### src/rtl/dmem_arbiter_if.sv
// dmem_arbiter_if: pipeline (m_) and loader (l_) request/response buses plus the memory port; slave = arbiter, master = requesters/memory
interface dmem_arbiter_if #(parameter int DW = 64, parameter int AW = 10);
  logic m_req, m_we, m_ack, m_err, m_stall;
  logic [63:0] m_addr;
  logic [DW-1:0] m_wdata, m_rdata;
  logic l_req, l_we, l_ack, l_err;
  logic [63:0] l_addr;
  logic [DW-1:0] l_wdata, l_rdata;
  logic mem_en, mem_we;
  logic [AW-1:0] mem_addr;
  logic [DW-1:0] mem_wdata, mem_rdata;
  modport slave (
    input m_req, m_we, m_addr, m_wdata, l_req, l_we, l_addr, l_wdata, mem_rdata,
    output m_ack, m_rdata, m_err, m_stall, l_ack, l_rdata, l_err, mem_en, mem_we, mem_addr, mem_wdata
  );
  modport master (
    output m_req, m_we, m_addr, m_wdata, l_req, l_we, l_addr, l_wdata, mem_rdata,
    input m_ack, m_rdata, m_err, m_stall, l_ack, l_rdata, l_err, mem_en, mem_we, mem_addr, mem_wdata
  );
endinterface

### src/rtl/dmem_arbiter.sv
// dmem_arbiter: arbitrates the data memory between pipeline and loader (ports: clk, reset, bus = dmem_arbiter_if.slave)
module dmem_arbiter #(
  parameter int DEPTH = 1024,
  parameter int DW = 64,
  parameter int MEM_LAT = 2,
  parameter int STARVE_LIM = 4
) (
  input logic clk,
  input logic reset,
  dmem_arbiter_if.slave bus
);
  localparam int AW = $clog2(DEPTH);
  localparam int CW = $clog2(MEM_LAT + 1);
  localparam int SW = $clog2(STARVE_LIM + 1);
  typedef enum logic [1:0] {IDLE, ISSUE, WAIT, DONE} state_t;
  state_t state_q, state_d;
  logic own_q, own_d, we_q, we_d, err_q, err_d, grant_l;
  logic [AW-1:0] addr_q, addr_d;
  logic [DW-1:0] wdata_q, wdata_d, m_rdata_q, m_rdata_d, l_rdata_q, l_rdata_d;
  logic [CW-1:0] lat_q, lat_d;
  logic [SW-1:0] starve_q, starve_d;
  logic [63:0] sel_addr;
  always_comb begin
    state_d = state_q;
    own_d = own_q;
    we_d = we_q;
    err_d = err_q;
    addr_d = addr_q;
    wdata_d = wdata_q;
    m_rdata_d = m_rdata_q;
    l_rdata_d = l_rdata_q;
    lat_d = lat_q;
    starve_d = starve_q;
    grant_l = bus.l_req && (!bus.m_req || starve_q == SW'(STARVE_LIM));
    sel_addr = grant_l ? bus.l_addr : bus.m_addr;
    case (state_q)
      IDLE: if (bus.m_req || bus.l_req) begin
        own_d = grant_l;
        we_d = grant_l ? bus.l_we : bus.m_we;
        addr_d = sel_addr[AW-1:0];
        wdata_d = grant_l ? bus.l_wdata : bus.m_wdata;
        err_d = sel_addr >= 64'(DEPTH);
        starve_d = (grant_l || !bus.l_req) ? '0 : starve_q + SW'(1);
        state_d = err_d ? DONE : ISSUE;
      end
      ISSUE: begin
        state_d = we_q ? DONE : WAIT;
        lat_d = CW'(MEM_LAT - 1);
      end
      WAIT: if (lat_q == '0) begin
        m_rdata_d = own_q ? m_rdata_q : bus.mem_rdata;
        l_rdata_d = own_q ? bus.mem_rdata : l_rdata_q;
        state_d = DONE;
      end else lat_d = lat_q - CW'(1);
      default: state_d = IDLE;
    endcase
  end
  always_ff @(posedge clk) begin
    if (reset) begin
      state_q <= IDLE;
      own_q <= 1'b0;
      we_q <= 1'b0;
      err_q <= 1'b0;
      addr_q <= '0;
      wdata_q <= '0;
      m_rdata_q <= '0;
      l_rdata_q <= '0;
      lat_q <= '0;
      starve_q <= '0;
    end else begin
      state_q <= state_d;
      own_q <= own_d;
      we_q <= we_d;
      err_q <= err_d;
      addr_q <= addr_d;
      wdata_q <= wdata_d;
      m_rdata_q <= m_rdata_d;
      l_rdata_q <= l_rdata_d;
      lat_q <= lat_d;
      starve_q <= starve_d;
    end
  end
  assign bus.mem_en = state_q == ISSUE;
  assign bus.mem_we = bus.mem_en && we_q;
  assign bus.mem_addr = addr_q;
  assign bus.mem_wdata = wdata_q;
  assign bus.m_ack = state_q == DONE && !own_q;
  assign bus.l_ack = state_q == DONE && own_q;
  assign bus.m_err = bus.m_ack && err_q;
  assign bus.l_err = bus.l_ack && err_q;
  assign bus.m_rdata = m_rdata_q;
  assign bus.l_rdata = l_rdata_q;
  assign bus.m_stall = bus.m_req && !bus.m_ack;
endmodule
### src/flat_wrapper.sv
// flat-port wrapper written by rule: the top's interface ports become plain ports
module dmem_arbiter_flat 
#(
  parameter int DEPTH = 1024,
  parameter int DW = 64,
  parameter int MEM_LAT = 2,
  parameter int STARVE_LIM = 4
)
  (clk, reset, bus_m_req, bus_m_we, bus_m_addr, bus_m_wdata, bus_l_req, bus_l_we, bus_l_addr, bus_l_wdata, bus_mem_rdata, bus_m_ack, bus_m_rdata, bus_m_err, bus_m_stall, bus_l_ack, bus_l_rdata, bus_l_err, bus_mem_en, bus_mem_we, bus_mem_addr, bus_mem_wdata);
  dmem_arbiter_if #(.DW(DW)) bus_i ();
  input logic clk;
  input logic reset;
  input wire logic [$bits(bus_i.m_req)-1:0] bus_m_req;
  input wire logic [$bits(bus_i.m_we)-1:0] bus_m_we;
  input wire logic [$bits(bus_i.m_addr)-1:0] bus_m_addr;
  input wire logic [$bits(bus_i.m_wdata)-1:0] bus_m_wdata;
  input wire logic [$bits(bus_i.l_req)-1:0] bus_l_req;
  input wire logic [$bits(bus_i.l_we)-1:0] bus_l_we;
  input wire logic [$bits(bus_i.l_addr)-1:0] bus_l_addr;
  input wire logic [$bits(bus_i.l_wdata)-1:0] bus_l_wdata;
  input wire logic [$bits(bus_i.mem_rdata)-1:0] bus_mem_rdata;
  output wire logic [$bits(bus_i.m_ack)-1:0] bus_m_ack;
  output wire logic [$bits(bus_i.m_rdata)-1:0] bus_m_rdata;
  output wire logic [$bits(bus_i.m_err)-1:0] bus_m_err;
  output wire logic [$bits(bus_i.m_stall)-1:0] bus_m_stall;
  output wire logic [$bits(bus_i.l_ack)-1:0] bus_l_ack;
  output wire logic [$bits(bus_i.l_rdata)-1:0] bus_l_rdata;
  output wire logic [$bits(bus_i.l_err)-1:0] bus_l_err;
  output wire logic [$bits(bus_i.mem_en)-1:0] bus_mem_en;
  output wire logic [$bits(bus_i.mem_we)-1:0] bus_mem_we;
  output wire logic [$bits(bus_i.mem_addr)-1:0] bus_mem_addr;
  output wire logic [$bits(bus_i.mem_wdata)-1:0] bus_mem_wdata;
  assign bus_i.m_req = bus_m_req;
  assign bus_i.m_we = bus_m_we;
  assign bus_i.m_addr = bus_m_addr;
  assign bus_i.m_wdata = bus_m_wdata;
  assign bus_i.l_req = bus_l_req;
  assign bus_i.l_we = bus_l_we;
  assign bus_i.l_addr = bus_l_addr;
  assign bus_i.l_wdata = bus_l_wdata;
  assign bus_i.mem_rdata = bus_mem_rdata;
  assign bus_m_ack = bus_i.m_ack;
  assign bus_m_rdata = bus_i.m_rdata;
  assign bus_m_err = bus_i.m_err;
  assign bus_m_stall = bus_i.m_stall;
  assign bus_l_ack = bus_i.l_ack;
  assign bus_l_rdata = bus_i.l_rdata;
  assign bus_l_err = bus_i.l_err;
  assign bus_mem_en = bus_i.mem_en;
  assign bus_mem_we = bus_i.mem_we;
  assign bus_mem_addr = bus_i.mem_addr;
  assign bus_mem_wdata = bus_i.mem_wdata;
  dmem_arbiter #(.DEPTH(DEPTH), .DW(DW), .MEM_LAT(MEM_LAT), .STARVE_LIM(STARVE_LIM)) u_core (.clk(clk), .reset(reset), .bus(bus_i));
endmodule
### config.mk
export PLATFORM = asap7
export DESIGN_NAME = dmem_arbiter_flat
export DESIGN_NICKNAME = d
export VERILOG_FILES = /design/src/rtl/dmem_arbiter_if.sv /design/src/rtl/dmem_arbiter.sv /design/src/flat_wrapper.sv
export SDC_FILE = /design/constraint.sdc
export NUM_CORES = 1
export LEC_CHECK = 0
export ABC_AREA = 1
export BUFFER_PORTS_ARGS = -buffer_cell BUFx4_ASAP7_75t_R
export CAP_MARGIN = 20
export CORE_ASPECT_RATIO = 1.5
export CORE_MARGIN = 1
export CORE_UTILIZATION = 50
export CORNER = TC
export DETAILED_ROUTE_END_ITERATION = 6
export GPL_TIMING_DRIVEN = 0
export PLACE_DENSITY = 0.84
export REMOVE_ABC_BUFFERS = 1
export SETUP_SLACK_MARGIN = 30.0
export SLEW_MARGIN = 20
export SYNTH_ARGS = -nofsm -noshare
export SYNTH_HDL_FRONTEND = slang
export SYNTH_SLANG_ARGS = --single-unit
export TNS_END_PERCENT = 50
### constraint.sdc
# times in ps, capacitances in fF
create_clock -name clk -period 596 [get_ports clk]
set_input_delay 59.6 -clock clk [delete_from_list [all_inputs] [get_ports clk]]
set_output_delay 59.6 -clock clk [all_outputs]
set_load 1 [all_outputs]
### asap7_excerpts/config.mk
# Some lines of asap7/config.mk
# The design's config.mk overrides what is set with ?=.
export DONT_USE_CELLS          = *x1p*_ASAP7* *xp*_ASAP7*
export DONT_USE_CELLS          += SDF* ICG*
export MIN_ROUTING_LAYER       ?= M2
export MIN_CLK_ROUTING_LAYER   ?= M4
export MAX_ROUTING_LAYER       ?= M7
### asap7_excerpts/tech.lef
# Some lines of asap7/lef/asap7_tech_1x_201209.lef
LAYER M2
  TYPE ROUTING ;
  DIRECTION HORIZONTAL ;
  WIDTH 0.018 ;
  PITCH 0.045 0.036 ;
END M2
LAYER M3
  TYPE ROUTING ;
  DIRECTION VERTICAL ;
  PITCH 0.036 ;
  WIDTH 0.018 ;
END M3
LAYER M4
  TYPE ROUTING ;
  DIRECTION HORIZONTAL ;
  PITCH 0.048 ;
  WIDTH 0.024 ;
END M4
LAYER M5
  TYPE ROUTING ;
  DIRECTION VERTICAL ;
  PITCH 0.048 ;
  WIDTH 0.024 ;
END M5
LAYER M6
  TYPE ROUTING ;
  DIRECTION HORIZONTAL ;
  PITCH 0.064 ;
  WIDTH 0.032 ;
END M6
LAYER M7
  TYPE ROUTING ;
  DIRECTION VERTICAL ;
  PITCH 0.064 ;
  WIDTH 0.032 ;
  TYPE ROUTING ;
  DIRECTION VERTICAL ;
END M7
# Some lines of asap7/lef/asap7sc7p5t_28_R_1x_220121a.lef
SITE asap7sc7p5t
  CLASS CORE ;
  SIZE 0.054 BY 0.270 ;
END asap7sc7p5t
### asap7_excerpts/setRC.tcl
# Some lines of asap7/setRC.tcl
# Resistance in kohm and capacitance in fF, per um of wire. Final timing uses extracted values instead.
set_layer_rc -layer M2 -resistance 4.62311E-02 -capacitance 1.84542E-01
set_layer_rc -layer M3 -resistance 3.63251E-02 -capacitance 1.53955E-01
set_layer_rc -layer M4 -resistance 2.03083E-02 -capacitance 1.89434E-01
set_layer_rc -layer M5 -resistance 1.93005E-02 -capacitance 1.71593E-01
set_layer_rc -layer M6 -resistance 1.18619E-02 -capacitance 1.76146E-01
set_layer_rc -layer M7 -resistance 1.25311E-02 -capacitance 1.47030E-01
set_wire_rc -signal -resistance 3.23151E-02 -capacitance 1.73323E-01
set_wire_rc -clock -resistance 5.13971E-02 -capacitance 1.44549E-01
### asap7_excerpts/cells.lib
/* An excerpt, not the whole library; the values are those that the flow read. Cells: for some kinds
   of gate, the type with the most instances after synthesis. It also covers part of the worst setup
   path after synthesis. Delay tables are given for some arcs of that path, cut to the rows and
   columns near its slews and loads. Where several tables fit an arc's edges, the slowest sets its
   delay; tables that set no delay on this path are left out. Units and nominal conditions, the same
   in each file, are given once. Other cells, attributes and tables are omitted. */
/* asap7/lib/NLDM/asap7sc7p5t_AO_RVT_TT_nldm_211120.lib.gz */
library (asap7sc7p5t_AO_RVT_TT_nldm_211120) {
  delay_model : table_lookup;
  capacitive_load_unit (1,ff);
  leakage_power_unit : "1pW";
  time_unit : "1ps";
  voltage_unit : "1V";
  input_threshold_pct_fall : 50;
  input_threshold_pct_rise : 50;
  nom_temperature : 25;
  nom_voltage : 0.7;
  output_threshold_pct_fall : 50;
  output_threshold_pct_rise : 50;
  slew_lower_threshold_pct_fall : 10;
  slew_lower_threshold_pct_rise : 10;
  slew_upper_threshold_pct_fall : 90;
  slew_upper_threshold_pct_rise : 90;
  operating_conditions (PVT_0P7V_25C) {
    process : 1;
    temperature : 25;
    voltage : 0.7;
  }
  lu_table_template (delay_template_7x7_x1) {
    variable_1 : input_net_transition;
    variable_2 : total_output_net_capacitance;
  }
  cell (AO21x1_ASAP7_75t_R) {
    area : 0.08748;
    leakage_power () {
      value : 121.333;
    }
    pin (Y) {
      direction : output;
      function : "(A1 * A2) + (B)";
      timing () {
        related_pin : "B";
        timing_sense : positive_unate;
        timing_type : combinational;
        when : "(!A1 * A2)";
        cell_fall (delay_template_7x7_x1) {
          index_1 ("10, 20");
          index_2 ("0.72, 1.44, 2.88");
          values ( \
            "22.0584, 25.1099, 30.3734", \
            "24.6174, 27.6486, 32.9208" \
          );
        }
      }
    }
    pin (A1) {
      direction : input;
      capacitance : 0.556025;
    }
    pin (A2) {
      direction : input;
      capacitance : 0.57002;
    }
    pin (B) {
      direction : input;
      capacitance : 0.570737;
    }
  }
}
/* asap7/lib/NLDM/asap7sc7p5t_INVBUF_RVT_TT_nldm_220122.lib.gz */
library (asap7sc7p5t_INVBUF_RVT_TT_nldm_211120) {
  lu_table_template (delay_template_7x7_x1) {
    variable_1 : input_net_transition;
    variable_2 : total_output_net_capacitance;
  }
  cell (BUFx6f_ASAP7_75t_R) {
    area : 0.1458;
    pin (Y) {
      direction : output;
      function : "A";
      timing () {
        related_pin : "A";
        timing_sense : positive_unate;
        timing_type : combinational;
        cell_rise (delay_template_7x7_x1) {
          index_1 ("20, 40");
          index_2 ("2.88, 5.76, 11.52");
          values ( \
            "19.7255, 22.1322, 26.3731", \
            "24.7103, 27.1907, 31.4782" \
          );
        }
      }
    }
    pin (A) {
      direction : input;
      capacitance : 1.20287;
    }
  }
  cell (INVx1_ASAP7_75t_R) {
    area : 0.04374;
    leakage_power () {
      value : 51.1588;
    }
    pin (Y) {
      direction : output;
      function : "!A";
    }
    pin (A) {
      direction : input;
      capacitance : 0.619928;
    }
  }
}
/* asap7/lib/NLDM/asap7sc7p5t_SEQ_RVT_TT_nldm_220123.lib */
library (asap7sc7p5t_SEQ_RVT_TT_nldm_220123) {
  lu_table_template (delay_template_7x7) {
    variable_1 : input_net_transition;
    variable_2 : total_output_net_capacitance;
  }
  cell (DFFHQNx1_ASAP7_75t_R) {
    area : 0.2916;
    leakage_power () {
      value : 229.737;
    }
    pin (QN) {
      direction : output;
      function : "IQN";
      timing () {
        related_pin : "CLK";
        timing_sense : non_unate;
        timing_type : rising_edge;
        cell_rise (delay_template_7x7) {
          index_1 ("5, 10");
          index_2 ("0.72, 1.44");
          values ( \
            "46.8856, 51.7585", \
            "48.6113, 53.4897" \
          );
        }
      }
    }
    pin (CLK) {
      direction : input;
      capacitance : 0.474736;
    }
    pin (D) {
      direction : input;
      capacitance : 0.558822;
    }
    ff (IQN,IQNN) {
      clocked_on : "CLK";
      next_state : "!D";
    }
  }
}
/* asap7/lib/NLDM/asap7sc7p5t_SIMPLE_RVT_TT_nldm_211120.lib.gz */
library (asap7sc7p5t_SIMPLE_RVT_TT_nldm_211120) {
  lu_table_template (delay_template_7x7_x1) {
    variable_1 : input_net_transition;
    variable_2 : total_output_net_capacitance;
  }
  cell (AND4x2_ASAP7_75t_R) {
    area : 0.11664;
    pin (Y) {
      direction : output;
      function : "(A * B * C * D)";
      timing () {
        related_pin : "D";
        timing_sense : positive_unate;
        timing_type : combinational;
        cell_rise (delay_template_7x7_x1) {
          index_1 ("10, 20");
          index_2 ("1.44, 2.88, 5.76");
          values ( \
            "36.7973, 41.5265, 49.1926", \
            "38.3768, 43.1163, 50.7862" \
          );
        }
      }
    }
    pin (A) {
      direction : input;
      capacitance : 0.594102;
    }
    pin (B) {
      direction : input;
      capacitance : 0.551155;
    }
    pin (C) {
      direction : input;
      capacitance : 0.548683;
    }
    pin (D) {
      direction : input;
      capacitance : 0.565816;
    }
  }
  cell (NAND2x1_ASAP7_75t_R) {
    area : 0.08748;
    leakage_power () {
      value : 91.2355;
    }
    pin (Y) {
      direction : output;
      function : "(!A) + (!B)";
      timing () {
        related_pin : "B";
        timing_sense : negative_unate;
        timing_type : combinational;
        cell_rise (delay_template_7x7_x1) {
          index_1 ("5, 10, 20");
          index_2 ("0.72, 1.44, 2.88");
          values ( \
            "8.419, 11.4826, 17.3441", \
            "10.162, 13.1686, 19.0423", \
            "13.3084, 16.7799, 22.6515" \
          );
        }
      }
    }
    pin (A) {
      direction : input;
      capacitance : 0.990183;
    }
    pin (B) {
      direction : input;
      capacitance : 0.990331;
    }
  }
  cell (OR3x1_ASAP7_75t_R) {
    area : 0.08748;
    pin (Y) {
      direction : output;
      function : "(A) + (B) + (C)";
      timing () {
        related_pin : "A";
        timing_sense : positive_unate;
        timing_type : combinational;
        cell_fall (delay_template_7x7_x1) {
          index_1 ("5, 10, 20");
          index_2 ("0.72, 1.44, 2.88");
          values ( \
            "25.7458, 29.3404, 35.2803", \
            "26.7856, 30.3813, 36.3023", \
            "29.6559, 33.2429, 39.1567" \
          );
        }
      }
    }
    pin (A) {
      direction : input;
      capacitance : 0.591509;
    }
    pin (B) {
      direction : input;
      capacitance : 0.553062;
    }
    pin (C) {
      direction : input;
      capacitance : 0.553348;
    }
  }
}
# Word level (Yosys, flattened, before mapping)
# Index checks and enable logic that the tools add are counted.
word_totals:
  register_bits: 212
  word_cells: 54
classes:
  addsub: 2
  order_cmp: 1
  eq_ne: 7
  n_mux: 11
  bitwise_logic: 1
  n_reduce_logical: 22
op_table:
  columns: ["operator", "n"]
  rows:
  - ["64-bit two-way mux", 2]
  - ["64-bit by 11-bit >= comparator with 1-bit output (second input constant)", 1]
  - ["2-bit two-way mux", 4]
  - ["1-bit logical AND", 7]
  - ["2-bit case mux with 3 select lines", 1]
  - ["2-bit AND reduction", 3]
  - ["3-bit AND reduction", 2]
  - ["2-bit equality test (second input constant)", 2]
  - ["1-bit logical NOT", 4]
  - ["2-bit logical NOT", 2]
  - ["2-bit by 1-bit != test with 1-bit output (second input constant)", 2]
  - ["2-bit case mux with 2 select lines", 1]
  - ["3-bit by 1-bit adder with 3-bit output (second input constant)", 1]
  - ["3-bit equality test (second input constant)", 1]
  - ["1-bit logical OR", 3]
  - ["3-bit two-way mux", 1]
  - ["2-bit by 1-bit equality test with 1-bit output (second input constant)", 1]
  - ["1-bit two-way mux", 2]
  - ["2-bit != test (second input constant)", 1]
  - ["2-bit nonzero test", 1]
  - ["2-bit by 1-bit subtractor with 2-bit output (second input constant)", 1]
  - ["1-bit inverter", 1]

# Logic depth before layout (Yosys ltp)
depth:
  word_depth: 8
  ltp_mapped: 9
  ltp_nobuf: 8

# Least setup slack after synthesis
# Ideal clock, no wire load.
synth_timing:
  path_type: "register to register"
  from: "register u_core.state_q[0]"
  to: "register u_core.starve_q[2]"
  arrival_time_ps: 235.2
  required_ps: 575.5
  slack_ps: 340.4
  stages_incl_launch_ff: 9
  path_buffers: 3
  synth_period_minus_slack_ps: 255.6
  cell_sequence: "DFFHQNx1 > BUFx6f > NAND2x2 > AO21x1 > BUFx6f > BUFx12f > OR3x1 > NAND2x1 > AND4x2"
synth_between:
  elab_chain_cells: 2
synth_rtl:
  columns: ["item", "line", "text"]
  rows:
  - ["start, declared", "dmem_arbiter.sv:16", "state_t state_q, state_d;"]
  - ["start signal, assigned", "dmem_arbiter.sv:71", "state_q <= state_d;"]
  - ["2-bit logical NOT", "dmem_arbiter.sv:36", "case (state_q)"]
  - ["2-bit AND reduction (no source line)", null, null]
  - ["end signal, assigned", "dmem_arbiter.sv:80", "starve_q <= starve_d;"]
  - ["end, declared", "dmem_arbiter.sv:21", "logic [SW-1:0] starve_q, starve_d;"]
# No other way between the ends.
# A chain may end at the register's enable or synchronous reset.

# Final worst setup path
layout_timing:
  from: "register u_core.starve_q[1]"
  to: "register u_core.wdata_q[34], in the netlist u_core.bus.mem_wdata[34]"
layout_between:
  elab_chain_cells: 4
layout_rtl:
  columns: ["item", "line", "text"]
  rows:
  - ["3-bit equality test", "dmem_arbiter.sv:34", "grant_l = bus.l_req && (!bus.m_req || starve_q == SW'(STARVE_LIM));"]
  - ["1-bit logical OR", "dmem_arbiter.sv:34", null]
  - ["1-bit logical AND", "dmem_arbiter.sv:34", null]
  - ["64-bit two-way mux", "dmem_arbiter.sv:41", "wdata_d = grant_l ? bus.l_wdata : bus.m_wdata;"]
  - ["end signal, assigned", "dmem_arbiter.sv:76", "wdata_q <= wdata_d;"]
  - ["end, declared", "dmem_arbiter.sv:19", "logic [DW-1:0] wdata_q, wdata_d, m_rdata_q, m_rdata_d, l_rdata_q, l_rdata_d;"]
# No other way between the ends.

# Use of the excerpt's cells after synthesis
synth_cells_by_type:
  columns: ["lib_cell", "n", "area_um2"]
  rows:
  - ["NAND2x1", 228, 19.945]
  - ["INVx1", 213, 9.317]
  - ["DFFHQNx1", 212, 61.819]
  - ["AO21x1", 140, 12.247]
  - ["BUFx6f", 10, 1.458]
  - ["OR3x1", 3, 0.262]
  - ["AND4x2", 1, 0.117]
  - ["types not in the excerpt (21)", 411, 42.253]
  - ["all cells", 1218, 147.418]

# Worst setup path after synthesis, arc by arc
# Ideal clock, no wire load.
synth_path_start:
  path_type: "register to register"
  launch_clock_arrival_ps: 0.0
synth_arcs:
  columns: ["lib_cell", "arc", "edges", "in_slew_ps", "fanout", "load_fF", "arc_delay_ps", "out_arrival_ps"]
  rows:
  - ["DFFHQNx1", "CLK -> QN", "rise -> rise", 0.0, 1, 1.20, 48.4, 48.4]
  - ["BUFx6f", "A -> Y", "rise -> rise", 22.5, 8, 7.84, 24.3, 72.7]
  - ["NAND2x2", "B -> Y", "rise -> fall", 16.0, 3, 2.29, 11.1, 83.8]
  - ["AO21x1", "B -> Y", "fall -> fall", 12.8, 3, 2.36, 29.2, 113.0]
  - ["BUFx6f", "A -> Y", "fall -> fall", 20.3, 10, 7.73, 24.9, 137.8]
  - ["BUFx12f", "A -> Y", "fall -> fall", 13.6, 10, 5.96, 19.5, 157.3]
  - ["OR3x1", "A -> Y", "fall -> fall", 8.7, 2, 1.58, 30.7, 188.0]
  - ["NAND2x1", "B -> Y", "fall -> rise", 18.1, 1, 0.57, 12.0, 200.0]
  - ["AND4x2", "D -> Y", "rise -> rise", 18.0, 1, 0.56, 35.2, 235.2]
synth_capture:
  arrival_time_ps: 235.2
  required_ps: 575.5
  slack_ps: 340.4

==> impl_metrics.json <==
{
  "status": "completed",
  "placed_cells": 1842,
  "placed_area_um2": 203.2,
  "cts_buffers": 24,
  "maxCapViolCount": 0,
  "slew_viol_final": 0,
  "min_path_type": "in -> reg",
  "swShare": 0.2648,
  "root_buffer": "BUFx4",
  "numClockSinks": 212,
  "synth.distinct_cells": 28,
  "pwr-share-seq": 0.434,
  "grt_pass1_wl_um": 6250,
  "synth_cells": 1218,
  "finalSetupViolations": 0,
  "io_buffers": 534,
  "hold_path_depth": 3,
  "min_period_ps": 437.9,
  "start_kind": "flop",
  "drive_above_1_share": 0.4846,
  "grt_use_total": 0.1302,
  "area_growth_pct": 47.60,
  "min_to": "u_core.bus.mem_wdata[21]",
  "final_area_um2": 217.6,
  "rsz0062_at_grt": "no",
  "final_cells": 2001,
  "start_util": 0.5070,
  "setup.worst_path.end_class": "flop",
  "avgSynthCellArea_um2": 0.1210,
  "hold_violations": 0,
  "crit_path_max_fanout": 78,
  "rr_startpoint": "u_core.starve_q[1]",
  "finalClockSkew_ps": 7.995,
  "antennaDiodeCount": 0,
  "p_int_uw": 875.0,
  "syn_area_um2": 147.4,
  "max-slew-margin-rel": 0.2820,
  "seq_area_frac_synth": 0.4193,
  "core_um2": 290.8,
  "postCtsSetupRepairBufs": 0,
  "grt_remaining_overflow": 0,
  "cp_data_required_time_ps": 687,
  "clk_path_buf_depth": 3,
  "r2r_slack_ps": 158,
  "gp_congestion": 0.6141,
  "htree_levels": 1,
  "ir_worst_vdd_mv": 2.217,
  "finalNetCount": 2160,
  "powerDensity_mw_per_mm2": 5471,
  "path_class": "reg -> reg",
  "reg2regPathDepth": 7,
  "first_global_vias": 12100,
  "dp_hpwl_um": 3226,
  "timing.rr.end": "u_core.bus.mem_wdata[34]",
  "wl_um": 4216,
  "ios": 535,
  "finalCritPeriodShare": 0.7348,
  "worst_slew_pin_slew_ps": 229.8,
  "remaining_drc_errors": 0,
  "max_freq_mhz": 2283,
  "critPathArrivalTime_ps": 529,
  "p_leak_uw": 0.2190,
  "ys_ff_latch": 212,
  "clk_latency_ps": 97,
  "die_w_um": 16.02,
  "power_uw": 1190,
  "switchingPower_uw": 315.2,
  "path_clk_slew_ps": 16,
  "rows": 77,
  "ant_nets": 0,
  "wire_per_inst_um": 2.107,
  "dr.pass1.iters": 4,
  "cts-resized-gates": 0,
  "die_h_um": 23.03,
  "via_count": 12720,
  "die-area_um2": 368.9,
  "yosysWarnings": 1,
  "worstHoldStart": "bus_l_wdata[21]",
  "clkPwrFrac": 0.265,
  "final.setup.tns_ps": 0,
  "tritoncts": "done",
  "initialDrtViolationCount": 261,
  "pwr-share-comb": 0.301,
  "vias_per_cell": 6.355,
  "grt_max_degree": 79
}
==> worst max-delay path by stage <==
stage	to	depth (start not counted)	start
global placement	u_core.starve_q[2]	6	u_core.state_q[0]
global route	u_core.state_q[1]	8	u_core.starve_q[1]
CTS	u_core.state_q[1]	8	u_core.starve_q[1]
detailed placement	u_core.state_q[1]	8	bus_m_req
floorplan	u_core.starve_q[2]	6	u_core.state_q[0]
finish	u_core.bus.mem_wdata[34]	7	u_core.starve_q[1]
==> cells by family (layout without fill, tap and decap cells) <==
| family | after synthesis | in the layout | synth area share |
|---|---|---|---|
| AND/OR/NAND/NOR | 405 | 405 | 0.2447 |
| flip-flops | 212 | 212 | 0.4193 |
| AO/OA/AOI/OAI | 300 | 300 | 0.2075 |
| buffers and inverters | 301 | 930 | 0.1285 |
==> final cells by class <==
| cell class | count | area, µm² |
|---|---|---|
| clock buffer | 37 | 5.424 |
| inverter | 215 | 9.492 |
| sequential | 212 | 61.82 |
| clock inverter | 2 | 0.1750 |
| fill | 1319 | 73.18 |
| timing repair buffer | 676 | 69.52 |
| tap | 154 | 4.491 |
| multi-input combinational | 705 | 66.67 |
==> metal layers <==
metal / track usage / share of wire / vias up / wire length (µm)
M5: 0.05767 / 0.066 / 2 / 278
M2: 0.2490 / 0.31 / 6371 / 1320
M7: 0 / 0 / - / 0
M4: 0.07979 / 0.15 / 242 / 624
M1: - / - / 5111 / -
M6: 0 / 0 / 0 / 0
M3: 0.2557 / 0.47 / 990 / 1992
==> flip-flops by register name, summed over array words and instances, names as in the netlist <==
signal                flops
u_core.bus.l_rdata       64
u_core.bus.m_rdata       64
u_core.bus.mem_addr      10
u_core.bus.mem_wdata     64
u_core.err_q              1
u_core.lat_q              2
u_core.own_q              1
u_core.starve_q           3
u_core.state_q            2
u_core.we_q               1
==> worst max-delay path, stage by stage, from the launching register on <==
cell and delay [ps]:
DFFHQNx1 66, NAND2x1 16, OAI21x1 23, AND2x4 70, INVx3 104, AO21x1 53, AO21x1 26, AND3x1 19
==> cell usage after synthesis, drive strengths merged <==
cell type  count  area (µm²)
OA21          24       2.449
NAND2        231       20.38
DFFHQN       212       61.82
OA211        128       14.93
AO21         140       12.25
OA22           1      0.1458
NOR2          73       6.444
INV          215       9.433
AOI21          3      0.3499
OR2            2      0.1750
AND2          15       1.371
NAND3          3      0.4811
OR3            3      0.2624
BUF           86       9.506
AND3          75       6.576
OAI21          4      0.4666
NOR3           1      0.1604
AND4           2      0.2187
==> per-stage QoR <==
| step | hold WS (ps) | util | setup slack (ps) |
|---|---|---|---|
| after global routing | -0.09155 | 0.7483 | 146.8 |
| after CTS | 0.01362 | 0.7290 | 176.7 |
| final | 7.252 | 0.7483 | 158.1 |
| after floorplan | 54.31 | - | -310.4 |
| after detailed placement | 65.44 | 0.6990 | 176.2 |
| after global placement | 65.71 | 0.6772 | -533.3 |
==> what timing repair did <==
action                                  in CTS  in global routing
endpoints found under the setup margin       0                  0
endpoints found under the hold margin       64                104
hold buffers                                43                 77
==> power groups by stage <==
| stage | clock network (µW) | registers [µW] | logic, µW |
|---|---|---|---|
| floorplan | 0 | 527 | 204 |
| global placement | 0 | 530 | 364 |
| detailed placement | 0 | 530 | 343 |
| CTS | 318 | 517 | 350 |
| global route | 331 | 519 | 374 |
| finish | 315 | 517 | 358 |
==> cell usage in the layout (no fill, tap or decap), types with 2 or more instances in the layout <==
master	n
BUFx8	22
NAND3x1	3
AND3x1	74
OR2x2	2
NAND2x2	3
BUFx24	2
AOI21x1	3
BUFx4	537
DFFHQNx1	212
INVx3	2
NAND2x1	228
NOR2x1	72
BUFx12	3
OAI21x1	4
INVx1	212
OR3x1	3
AND2x2	14
BUFx12f	11
BUFx2	125
BUFx4f	6
OA211x2	128
AO21x1	139
BUFx16f	5
BUFx10	2
OA21x2	24
Note: power is estimated with default switching activity, not from simulation.
